### src/rtl/color_decode.sv
// Palette colour decoder: matches a 12-bit RGB pixel against eight fixed entries,
// registers the result behind a valid/ready stage and counts unmatched pixels per frame.
module color_decode #(
  parameter int TOL   = 0,
  parameter int CNT_W = 16
) (
  input  logic             clk,
  input  logic             rst,
  input  logic [11:0]      in_color,
  input  logic             in_sof,
  input  logic             in_valid,
  output logic             in_ready,
  output logic [2:0]       out_type,
  output logic             out_match,
  output logic             out_valid,
  input  logic             out_ready,
  output logic [CNT_W-1:0] err_count,
  output logic             frame_done
);

  localparam logic [CNT_W-1:0] CNT_MAX = '1;
  localparam logic [CNT_W-1:0] CNT_ONE = {{(CNT_W-1){1'b0}}, 1'b1};

  function automatic logic [11:0] palette(input logic [2:0] k);
    case (k)
      3'd0:    return 12'h666;
      3'd1:    return 12'h0FF;
      3'd2:    return 12'hFF0;
      3'd3:    return 12'hC0C;
      3'd4:    return 12'h0F0;
      3'd5:    return 12'hF00;
      3'd6:    return 12'h00F;
      default: return 12'hF70;
    endcase
  endfunction

  // Distance is taken on 5 bits so a small channel minus a large entry never wraps.
  function automatic logic ch_match(input logic [3:0] a, input logic [3:0] b);
    logic [4:0] d;
    d = (a >= b) ? ({1'b0, a} - {1'b0, b}) : ({1'b0, b} - {1'b0, a});
    return (d <= 5'(TOL));
  endfunction

  function automatic logic entry_match(input logic [11:0] c, input logic [11:0] e);
    return ch_match(c[11:8], e[11:8]) && ch_match(c[7:4], e[7:4]) &&
           ch_match(c[3:0], e[3:0]);
  endfunction

  function automatic logic [CNT_W-1:0] sat_inc(input logic [CNT_W-1:0] cnt);
    return (cnt == CNT_MAX) ? cnt : cnt + CNT_ONE;
  endfunction

  logic [2:0]       type_p0;
  logic             match_p0;
  logic             xfer_p0;
  logic [2:0]       type_p1;
  logic             match_p1;
  logic             vld_p1;
  logic [CNT_W-1:0] run_cnt;
  logic [CNT_W-1:0] err_p1;
  logic             done_p1;
  logic             started;

  // Stage p0: combinational decode; scanning downward leaves the lowest matching index.
  always_comb begin
    type_p0  = 3'd0;
    match_p0 = 1'b0;
    for (int k = 7; k >= 0; k--) begin
      if (entry_match(in_color, palette(3'(k)))) begin
        type_p0  = 3'(k);
        match_p0 = 1'b1;
      end
    end
  end

  assign in_ready = !vld_p1 || out_ready;
  assign xfer_p0  = in_valid && in_ready;

  // Stage p1: single output register; reloads whenever the slot is empty or being drained.
  always_ff @(posedge clk or posedge rst) begin
    if (rst) begin
      vld_p1   <= 1'b0;
      type_p1  <= 3'd0;
      match_p1 <= 1'b0;
    end else if (in_ready) begin
      vld_p1 <= in_valid;
      if (in_valid) begin
        type_p1  <= type_p0;
        match_p1 <= match_p0;
      end
    end
  end

  // Frame accounting follows input transfers only, so output stalls never skew counts.
  always_ff @(posedge clk or posedge rst) begin
    if (rst) begin
      run_cnt <= '0;
      err_p1  <= '0;
      done_p1 <= 1'b0;
      started <= 1'b0;
    end else begin
      done_p1 <= 1'b0;
      if (xfer_p0) begin
        if (in_sof) begin
          err_p1  <= started ? run_cnt : '0;
          done_p1 <= 1'b1;
          started <= 1'b1;
          run_cnt <= match_p0 ? '0 : CNT_ONE;
        end else if (!match_p0) begin
          run_cnt <= sat_inc(run_cnt);
        end
      end
    end
  end

  assign out_type   = type_p1;
  assign out_match  = match_p1;
  assign out_valid  = vld_p1;
  assign err_count  = err_p1;
  assign frame_done = done_p1;

endmodule

### config.mk
export PLATFORM = asap7
export DESIGN_NAME = color_decode
export DESIGN_NICKNAME = d
export VERILOG_FILES = /design/src/rtl/color_decode.sv
export SDC_FILE = /design/constraint.sdc
export NUM_CORES = 1
export LEC_CHECK = 0
export ABC_CLOCK_PERIOD_IN_PS = 390
export BUFFER_PORTS_ARGS = -buffer_cell BUFx2_ASAP7_75t_R
export CAP_MARGIN = 20
export CORE_ASPECT_RATIO = 2
export CORE_MARGIN = 0.5
export CORE_UTILIZATION = 52
export CORNER = TC
export DETAILED_ROUTE_END_ITERATION = 8
export MAX_ROUTING_LAYER = M5
export PLACE_DENSITY = 0.85
export RECOVER_POWER = 25
export SLEW_MARGIN = 40
export SYNTH_ARGS = -nofsm -noshare
export SYNTH_HDL_FRONTEND = slang
export SYNTH_SLANG_ARGS = --single-unit
### constraint.sdc
# times in ps, capacitances in fF
create_clock -name clk -period 390 [get_ports clk]
set_input_delay 39 -clock clk [delete_from_list [all_inputs] [get_ports clk]]
set_output_delay 39 -clock clk [all_outputs]
set_load 2 [all_outputs]
==> results list, run 1 <==
- Result of the run: finished clean
- The number of different library cells used by synthesis comes to 32.
* Number of register bits inferred by synthesis: 39
* Routed length per placed instance: 1.47 µm
- N_diodes: 0
- The floorplan step set the die height to 12.4 µm.
- Share of the yosys chip area belonging to registers: 44.1%
- Global routing finished with a remaining overflow of 0.
- Setup repair after global routing missed its margin: no
- The count of buffers added on input and output ports is 39.
- After clock tree synthesis, the setup repair step added 0 buffers.
* Most common library cells after synthesis: 45 x INVx1, 39 x DFFASRHQNx1, 28 x OR3x1, 18 x NAND2x1, 17 x NOR2x1
* Top_reg_cell synth: DFFASRHQNx1
- Among all cell types in the netlist, the one instantiated most often is INVx1.
* Routed vias/inst: 5.78
- Top-level port count: 40
- Crit-path cells: OR5x1, OR4x1, OR4x1, OR2x2, AND4x1, BUFx3, AOI211x1, OR2x2
- Counting flops with an async set or reset pin after synthesis yields a share of 100%.
* Initial cell density of the core: 53.9%
- Summing all non-filler instances in the final layout gives an area of 41.9 µm².
- TritonCTS built the clock tree.
* Net switching power figure: 0.0000824 W
* Count of nets after finishing: 357
* Max clock buf depth: 2
- Area contributors post-synth: DFFASRHQNx1 44%, OR3x1 7.3%, INVx1 5.9%
- Yosys warning total: 1
- Std-Cell Rows: 41
- Detailed placement finished with a half-perimeter wire length of 506 µm.
- Slowest cell on the critical path: DFFASRHQNx1
* Static leakage power: 30.0 nW
- Insertion delay of the later-clocked pin in the worst-skew pair: 57 ps
* Gr usage total: 13.6%
- Across the routed clock network, the largest skew measured is 3.44 ps.
* First-pass GRT wire length: 1080 µm
- Post-Synthesis Mean Instance Area: 0.135 µm²
- Post-synthesis cell type with the largest combined area: DFFASRHQNx1
- Classification of the worst setup path: register to register
- Transition time at the pin with the least slew margin: 166 ps
- In this run the power density over the cells is 5800 mW/mm².
- For this run, design rule violations remaining after detail routing come to 0.
- The post-route netlist has 27.0% of its cells at a drive strength greater than 1.
- After synthesis, the largest area contributor takes up 44.1% of total cell area.
- Entering global routing, the biggest net connects 40 pins.
* CORE AREA: 62.2 µm²
- Placed cell count: 414
- Final cell count without fillers: 423
- Clock transition time at the flip-flop clock pins of the worst setup and hold paths: 23 ps
- Among cell families on the critical path, the largest total delay comes from simple AND/OR/NAND/NOR gates.
- In this run, flip-flops and latches consume 40.3% of the power.
- Required time at the endpoint of the critical path: 431 ps
- Hold slack: 7.13 ps
- The final route contains 2447 vias.
- Number of inserted filler cells in the final layout: 356
- Headroom to the max-slew limit came out at 48.1%.
- Via count of the first global-routing pass: 2510
- Max H-tree Level: 2
* Clock root buffer: BUFx4
- Area growth syn-to-layout: 25.1%
* TritonCTS buffer count: 5
- Clock net sink count: 39
* Crit-path max cell delay: 64 ps
* Routability congestion estimate from global placement: 0.574
- The smallest clock period supported by the final layout is computed as 372 ps.
* Crit path DAT: 413 ps
* Bufs and invs on worst path: 1
- Share of the cycle needed by the critical path after routing: 95.4%
- Post-synthesis cell area: 33.5 µm²
- Cell internal pwr: 0.000161 W
* Die Width: 6.68 µm
* First DRT Iteration DRCs: 78
- Post-route ant nets: 0
- The tool flagged a number of max-cap violations equal to 0.
* Synthesized instance count: 248
- CP max FO: 9
- Aggregate routed wire length: 621 µm
* Total of endpoints with negative setup slack in the final report: 0
- TritonRoute pass-1 iters: 4
- Per report_power, the clock group accounts for 33.8% of the total.
- Combinational cell fraction of total power: 25.9%
- Total design power: 0.000243 W
- Net switching fraction of the power: 33.9%
* Standard cell area after detailed placement: 40.9 µm²
- The worst hold path belongs to the class input pin to register.
- IR analysis of the VDD net gives a maximum drop of 6670 µV.
- Die footprint: 82.5 µm²
- Setup crit end kind: register
* FMAX: 2690 MHz
- Count of endpoints failing hold in the final timing report: 0
- The final max-slew violation count was 0.
* Startpoint class of the critical path: register
[through the flow]
step | utilization (%) | setup WS, ps | TNS (ps)
after floorplan | - | -3.84 | -13.3
after detailed placement | 65.8 | 22.1 | 0
final | 67.5 | 17.8 | 0
after CTS | 67.4 | 18.4 | 0
after global placement | 65.8 | 26.2 | 0
after global routing | 67.5 | 5.50 | 0
[what timing repair did]
| item | CTS | global route |
|---|---|---|
| endpoints found under the hold margin | 0 | 1 |
| endpoints found under the setup margin | 0 | 0 |
| gates resized for setup | 0 | 0 |
| hold buffers | 0 | 1 |
[worst paths after layout]
path | start | to | slack [ps] | cells after the start
max | run_cnt[4]$_DFFE_PP0P_ | run_cnt[9]$_DFFE_PP0P_ | 18 | 8
min | out_ready | out_valid$_DFFE_PP0P_ | 7 | 3
max reg2reg | run_cnt[4]$_DFFE_PP0P_ | run_cnt[9]$_DFFE_PP0P_ | 18 | 8
min reg2reg | err_count[9]$_DFFE_PP0P_ | err_count[9]$_DFFE_PP0P_ | 55 | 1
max in group asynchronous | rst | run_cnt[5]$_DFFE_PP0P_ | 321 | 3
min in group asynchronous | rst | err_count[0]$_DFFE_PP0P_ | 35 | 3
[final cells by class]
type	instances	area (µm²)	share of cell area (%)
inverter	45	1.97	4.69
tie	39	1.71	4.07
timing repair buffer	58	4.48	10.7
clock inverter	1	0.0729	0.174
multi-input combinational	152	15.7	37.3
clock buffer	7	0.889	2.12
tap	82	2.39	5.70
sequential	39	14.8	35.2
[tightest hold or removal path: stages]
cell     delay, ps
BUFx2           13
OR2x2           20
NAND2x1          8
[state kept, by name, indices dropped and copies added (netlist names)]
register    count
out_valid       1
out_match       1
started         1
run_cnt        16
out_type        3
err_count      16
frame_done      1
[cells by family after synthesis]
family / count (synthesis) / synth area share, %
AO/OA/AOI/OAI: 46 / 16.7
buffers and inverters: 56 / 9.05
flip-flops: 39 / 44.1
XOR/XNOR: 2 / 0.957
other: 1 / 0.130
AND/OR/NAND/NOR: 104 / 29.1
[metal layers]
layer  routed length, µm  track usage [%]
M7                     0                -
M6                     0                -
M5                    27             4.30
M4                    33             1.85
M3                   385             25.4
M2                   175             18.5
[layout by cell type (no fill, tap or decap), types with 4 or more instances in the layout]
cell	synthesis	final
AND2x2	5	5
AND3x1	5	5
AND4x1	7	7
AO32x1	5	5
AOI211x1	4	4
AOI21x1	4	4
BUFx2	9	41
BUFx3	0	17
BUFx4	0	5
DFFASRHQNx1	39	39
INVx1	45	45
NAND2x1	18	18
NOR2x1	17	17
OA21x2	4	4
OAI21x1	16	16
OR2x2	6	6
OR3x1	28	28
OR4x1	9	9
OR5x1	4	4
TIEHIx1	1	39
[power by group through the flow]
| stage | clock network [W] | logic (W) | registers (W) |
|---|---|---|---|
| 2_1_floorplan | 0 | 0.0000382 | 0.000104 |
| 3_3_place_gp | 0 | 0.0000619 | 0.000100 |
| 3_5_place_dp | 0 | 0.0000630 | 0.000101 |
| 4_1_cts | 0.0000831 | 0.0000631 | 0.0000982 |
| 5_1_grt | 0.0000871 | 0.0000668 | 0.0000988 |
| 6_report | 0.0000824 | 0.0000630 | 0.0000980 |
(Power assumes the default switching activity.)
==> run 2, diff against run 1 <==
--- a/config.mk
+++ b/config.mk
@@ -9,7 +9,7 @@
 export BUFFER_PORTS_ARGS = -buffer_cell BUFx2_ASAP7_75t_R
 export CAP_MARGIN = 20
 export CORE_ASPECT_RATIO = 2
-export CORE_MARGIN = 0.5
+export CORE_MARGIN = 1.5
 export CORE_UTILIZATION = 52
 export CORNER = TC
 export DETAILED_ROUTE_END_ITERATION = 8
==> results list, run 2 (synthesis gave the netlist of run 1 again) <==
- Routed length per placed instance: 1.51 µm (+3.1%)
- Classification of the worst setup path: register to register
* DR vias: 2480 (+1.3%)
* Startpoint class of the critical path: register
* Insertion delay of the later-clocked pin in the worst-skew pair: 56 ps (about the same)
- The worst-case vdd ir drop is 5690 µV (-15%).
- The detailed placement HPWL came to 523 µm (+3.3%).
- The number of gates given a new drive strength after cts is 0 (unchanged).
- Cell internal pwr: 0.000161 W (+0.14%)
- CTS placed an instance of BUFx4 at the clock tree root.
- The worst endpoint data arrival time is 400 ps (-13 ps).
- The overall track demand over capacity in global routing came to 8.20% (-5.4 points).
* N_diodes: 0 (unchanged)
- The clock network fraction of design power was 33.9% (about the same).
* Areal power density over the cells: 5830 mW/mm² (+0.51%)
* Count of endpoints failing hold in the final timing report: 0 (unchanged)
- Transition time at the pin with the least slew margin: 176 ps (+9.30 ps)
- Total of endpoints with negative setup slack in the final report: 0 (unchanged)
- The floorplan die width is 8.68 µm (+30%).
- The sink count of the clock tree is 39 (unchanged).
* Worst slew slack as a fraction of its limit: 45.1% (-2.9 points)
* Slew Viols, Final: 0 (unchanged)
- Initial cell density of the core: 53.9% (unchanged)
* Net switching power figure: 0.0000828 W (+0.41%)
* DR DRC count: 0 (unchanged)
- Clock tree skew after final layout: 3.11 ps (-0.331 ps)
- Final Cell Area: 41.8 µm² (-0.28%)
- Die Y: 14.4 µm (+16%)
- Share of the cycle needed by the critical path after routing: 92.3% (-3.1 points)
- Routed vias/inst: 5.89 (+1.8%)
- The upper clock frequency limit is 2780 MHz (+3.4%).
- The number of filler instances in the final layout was 332 (-6.7%).
- The number of nets with antenna violations after detailed routing came to 0 (unchanged).
- Commonest non-fill, non-tap cell in the layout: INVx1
- Net switching fraction of the power: 33.9% (+0.060 points)
- The number of buffers on the longest clock path came to 2 (unchanged).
* Static leakage power: 29.7 nW (-1.0%)
* Final critical path time including I/O delays and setup: 360 ps (-12.1 ps)
* Hold slack: 6.76 ps (-0.370 ps)
- The number of ports placed on the die boundary was 40 (unchanged).
- The highest fanout seen on the critical path was 8 (-1).
- Setup crit end kind: register
- Combinational cell fraction of total power: 26.0% (about the same)
* Max H-tree Level: 2 (unchanged)
- Worst hold path class: input pin to register
* Worst path setup slack after routing: 30.0 ps (+12.1 ps)
- Worst slack at placement: 32.4 ps (+10.3 ps)
* Share of cells above drive strength 1: 26.5% (-0.43 points)
- The total die area was 125 µm² (+51%).
- The cell area after placement was 40.8 µm² (-0.29%).
- Count of nets after finishing: 355 (-0.56%)
- TritonCTS buffer count: 5 (unchanged)
- Storage cell area: 14.8 µm² (unchanged)
* Clock transition time at the flip-flop clock pins of the worst setup and hold paths: 23 ps (about the same)
* Via count of the first global-routing pass: 2444 (-2.6%)
- Result of the run: finished clean
- Total congestion overflow after global routing: 0 (unchanged)
- The largest net degree at the start of global routing is 40 (unchanged).
* Area taken by multi-input logic gates: 15.7 µm² (unchanged)
- Required time at the endpoint of the critical path: 430 ps (about the same)
- Max-Cap Viols: 0 (unchanged)
* Setup repair after global routing missed its margin: no
- TritonRoute pass-1 iters: 4 (unchanged)
* Routability congestion estimate from global placement: 0.617 (+7.4%)
- TritonCTS clock tree: built
- Top library cells by usage in the layout, fill and taps aside: 45 x INVx1, 41 x BUFx2, 39 x DFFASRHQNx1, 39 x TIEHIx1, 28 x OR3x1
* First DRT Iteration DRCs: 46 (-41%)
- The total of buffers placed on input and output ports was 39 (unchanged).
- Aggregate routed wire length: 637 µm (+2.6%)
- Std-Cell Rows: 41 (unchanged)
- First-pass GRT wire length: 1040 µm (-3.8%)
* Sequential Power Share: 40.2% (about the same)
* CORE AREA: 62.2 µm² (unchanged)
- Area growth syn-to-layout: 24.8%
run 2: final timing paths:
path | start | to | slack [ps] | cells past startpoint
worst min register to register | err_count[11]$_DFFE_PP0P_ | err_count[11]$_DFFE_PP0P_ | 55 | 1
worst min-delay path | out_ready | out_valid$_DFFE_PP0P_ | 7 | 3
worst max register to register | run_cnt[2]$_DFFE_PP0P_ | run_cnt[10]$_DFFE_PP0P_ | 30 | 8
min in group asynchronous | rst | err_count[0]$_DFFE_PP0P_ | 35 | 3
worst max-delay path | run_cnt[2]$_DFFE_PP0P_ | run_cnt[10]$_DFFE_PP0P_ | 30 | 8
max in group asynchronous | rst | run_cnt[7]$_DFFE_PP0P_ | 316 | 3
run 2: layer usage:
layer	routed length (µm)	up-vias	global-route usage, %
M3	376	119	15.5
M4	35	24	1.29
M1	-	985	-
M7	0	-	-
M5	26	0	2.79
M6	0	0	-
M2	198	1352	10.4
run 2: through the flow:
stage / power [W] / TNS, ps / cells / utilization (%)
6_report: 0.000244 / 0 / 421 / 67.3
4_1_cts: 0.000245 / 0 / 420 / 67.2
5_1_grt: 0.000253 / 0 / 421 / 67.3
3_3_place_gp: 0.000163 / 0 / 412 / 65.6
2_1_floorplan: 0.000142 / -13.3 / 286 / -
3_5_place_dp: 0.000164 / 0 / 412 / 65.6
run 2: layout make-up:
| class | instances | area share, % |
|---|---|---|
| Multi-Input combinational cell | 152 | 37.4 |
| Clock buffer | 7 | 2.13 |
| Clock inverter | 1 | 0.174 |
| Timing Repair Buffer | 56 | 10.4 |
| Tap cell | 82 | 5.72 |
| Sequential cell | 39 | 35.3 |
| Inverter | 45 | 4.71 |
| Tie cell | 39 | 4.08 |
run 2: power by group through the flow:
stage | registers (W) | logic (W) | clock network, W
after global routing | 0.0000988 | 0.0000668 | 0.0000874
after floorplan | 0.000104 | 0.0000382 | 0
after CTS | 0.0000982 | 0.0000635 | 0.0000836
after detailed placement | 0.000101 | 0.0000633 | 0
final | 0.0000980 | 0.0000634 | 0.0000826
after global placement | 0.000100 | 0.0000625 | 0
run 2: repair_timing:
item / in CTS / in global routing
setup buffers: 0 / 0
hold buffers: 0 / 1
endpoints found under the hold margin: 0 / 1
setup endpoints to repair: 0 / 0
run 2: worst max-delay path: stages, from the launching register on:
cell	delay [ps]
DFFASRHQNx1	64
OR5x1	53
OR4x1	45
OR4x1	48
OR2x2	33
AND4x1	29
BUFx3	33
AOI21x1	15
AO21x2	23
==> run 3, diff against run 2 <==
--- a/config.mk
+++ b/config.mk
@@ -13,7 +13,6 @@
 export CORE_UTILIZATION = 52
 export CORNER = TC
 export DETAILED_ROUTE_END_ITERATION = 8
-export MAX_ROUTING_LAYER = M5
 export PLACE_DENSITY = 0.85
 export RECOVER_POWER = 25
 export SLEW_MARGIN = 40
==> results list, run 3 (synthesis gave the netlist of run 1 again) <==
* Clock network fraction of design power: 33.9% (about the same)
* Area growth syn-to-layout: 24.8% (unchanged)
- The minimum setup slack among reg-to-reg paths was 30 ps (about the same).
- Setup repair after global routing missed its margin: no
- The library cell used most frequently in the layout, excluding fill and tap cells, is INVx1.
* Count of endpoints failing hold in the final timing report: 0 (unchanged)
- The number of cells in the finished layout apart from fillers is 421 (unchanged).
* Worst hold start: out_ready
- Insertion delay of the later-clocked pin in the worst-skew pair: 56 ps (about the same)
- The cell area after placement is 40.8 µm² (unchanged).
* CTS Hold Buffers Added: 0 (unchanged)
- The combinational power share came to 25.9% (about the same).
* Slew Viols, Final: 0 (unchanged)
* Worst reg2reg path startpoint: run_cnt[2]$_DFFE_PP0P_
- Number of buffers added for setup after CTS: 0 (unchanged)
- Net switching power figure: 0.0000826 W (-0.21%)
- Total of endpoints with negative setup slack in the final report: 0 (unchanged)
- The number of global-route vias before repair came to 2419 (-1.0%).
- Total congestion overflow after global routing: 0 (unchanged)
- The H-tree depth reported by CTS is 2 (unchanged).
- Net switching fraction of the power: 33.9% (-0.046 points)
- First-pass GRT wire length: 1030 µm (-0.96%)
- TritonCTS buffer count: 5 (unchanged)
* DR DRC count: 0 (unchanged)
- Clock transition time at the flip-flop clock pins of the worst setup and hold paths: 23 ps (about the same)
- The diode insertion count for antenna repair came to 0 (unchanged).
- Result of the run: finished clean
- The starting utilization of the core area came to 53.9% (unchanged).
- The highest fanout seen on the critical path was 8 (unchanged).
- The number of ports placed on the die boundary came to 40 (unchanged).
- Port-buffer cells: 39 (unchanged)
- The overall track demand over capacity in global routing came to 6.21% (-2.0 points).
- Required time at the endpoint of the critical path: 431 ps (about the same)
- Clock root buffer: BUFx4
- Top library cells by usage in the layout, fill and taps aside: 45 x INVx1, 41 x BUFx2, 39 x DFFASRHQNx1, 39 x TIEHIx1, 28 x OR3x1
- TritonRoute pass-1 iters: 4 (unchanged)
- Aggregate routed wire length: 626 µm (-1.7%)
* Final Cell Area: 41.8 µm² (unchanged)
* Worst hold path class: input pin to register
* Transition time at the pin with the least slew margin: 177 ps (+1.33 ps)
- The hold path depth is 3 (unchanged).
* Worst slew slack as a fraction of its limit: 44.7% (-0.42 points)
* Routability congestion estimate from global placement: 0.549 (-11%)
* Die footprint: 125 µm² (unchanged)
- Setup crit end kind: register
- Reg2Reg Capture Point: run_cnt[9]$_DFFE_PP0P_
- The y dimension of the die was 14.4 µm (unchanged).
- The internal power is 0.000161 W (about the same).
- Share of the cycle needed by the critical path after routing: 92.2% (-0.097 points)
* Placed wire-length estimate after detailed placement: 521 µm (-0.33%)
- The worst-case vdd ir drop was 4030 µV (-29%).
- Static leakage power: 29.7 nW (unchanged)
- Post_cts resized: 0 (unchanged)
- Count of nets after finishing: 355 (unchanged)
* Reg2Reg Depth: 8 (unchanged)
- Placed cell count: 412 (unchanged)
- Hold slack: 7.45 ps (+0.689 ps)
- TritonCTS clock tree: built
- The proportion of layout cells with a drive suffix above 1 was 26.5% (unchanged).
- Max clock buf depth: 2 (unchanged)
- CORE AREA: 62.2 µm² (unchanged)
- Worst-case hold path end point: out_valid$_DFFE_PP0P_
- The number of DRC violations after detailed-routing iteration 0 came to 44 (-4.3%).
* Routed vias/inst: 5.90 (+0.24%)
- Pin count of the biggest net entering global routing: 40 (unchanged)
- FMAX: 2780 MHz (+0.11%)
- Max-Cap Viols: 0 (unchanged)
- The sink count of the clock tree is 39 (unchanged).
- Die Width: 8.68 µm (unchanged)
- The worst endpoint data arrival time came to 400 ps (about the same).
- The total number of vias came to 2486 (+0.24%).
- Clock tree skew after final layout: 3.35 ps (+0.233 ps)
* Post-route ant nets: 0 (unchanged)
- Std-Cell Rows: 41 (unchanged)
- Classification of the worst setup path: register to register
- Sequential Power Share: 40.3% (about the same)
* Final critical path time including I/O delays and setup: 360 ps (-0.379 ps)
* Routed length per placed instance: 1.49 µm (-1.7%)
* Areal power density over the cells: 5830 mW/mm² (about the same)
- Startpoint class of the critical path: register
-- run 3: cell counts in the layout (fill, tap and decap cells not counted) --
Identical to the previous run, type by type.
-- run 3: cell type report --
class                      count  area (µm²)
multi-input combinational    152        15.7
clock buffer                   7       0.889
timing repair buffer          56        4.36
sequential                    39        14.8
tap                           82        2.39
inverter                      45        1.97
clock inverter                 1      0.0729
tie                           39        1.71
fill                         352        20.3
-- run 3: worst max-delay path by stage --
stage / start / endpoint / slack, ps / depth (start not counted)
after global placement: run_cnt[2]$_DFFE_PP0P_ / run_cnt[1]$_DFFE_PP0P_ / 39 / 8
after detailed placement: run_cnt[2]$_DFFE_PP0P_ / run_cnt[2]$_DFFE_PP0P_ / 34 / 8
after floorplan: run_cnt[0]$_DFFE_PP0P_ / run_cnt[1]$_DFFE_PP0P_ / -4 / 9
after global routing: run_cnt[2]$_DFFE_PP0P_ / run_cnt[9]$_DFFE_PP0P_ / 20 / 8
final: run_cnt[2]$_DFFE_PP0P_ / run_cnt[9]$_DFFE_PP0P_ / 30 / 8
after CTS: run_cnt[2]$_DFFE_PP0P_ / run_cnt[9]$_DFFE_PP0P_ / 31 / 8
-- run 3: per-layer routing --
| metal | track usage (%) | vias to the layer above | wire (µm) |
|---|---|---|---|
| M1 | - | 985 | - |
| M6 | 0 | 0 | 0 |
| M7 | 0 | - | 0 |
| M5 | 2.31 | 0 | 19 |
| M3 | 15.5 | 117 | 375 |
| M2 | 9.98 | 1359 | 185 |
| M4 | 1.84 | 25 | 45 |
-- run 3: power by group through the flow --
| stage | registers, W | clock network (W) | logic (W) |
|---|---|---|---|
| after global routing | 0.0000988 | 0.0000867 | 0.0000666 |
| after CTS | 0.0000983 | 0.0000828 | 0.0000633 |
| final | 0.0000982 | 0.0000826 | 0.0000631 |
| after detailed placement | 0.000101 | 0 | 0.0000632 |
| after global placement | 0.000100 | 0 | 0.0000625 |
| after floorplan | 0.000104 | 0 | 0.0000382 |
-- run 3: critical path, cell delays in order, from the launching register on --
cell	delay (ps)
DFFASRHQNx1	64
OR5x1	53
OR4x1	44
OR4x1	49
OR2x2	33
AND4x1	29
BUFx3	32
AOI211x1	16
OR2x2	22
-- run 3: metrics by stage --
step	total power, W	util, %	setup TNS (ps)	setup slack (ps)
3_5_place_dp	0.000164	65.6	0	33.5
3_3_place_gp	0.000163	65.6	0	39.1
4_1_cts	0.000244	67.2	0	30.5
5_1_grt	0.000252	67.3	0	20.2
2_1_floorplan	0.000142	-	-13.3	-3.84
6_report	0.000244	67.3	0	30.3
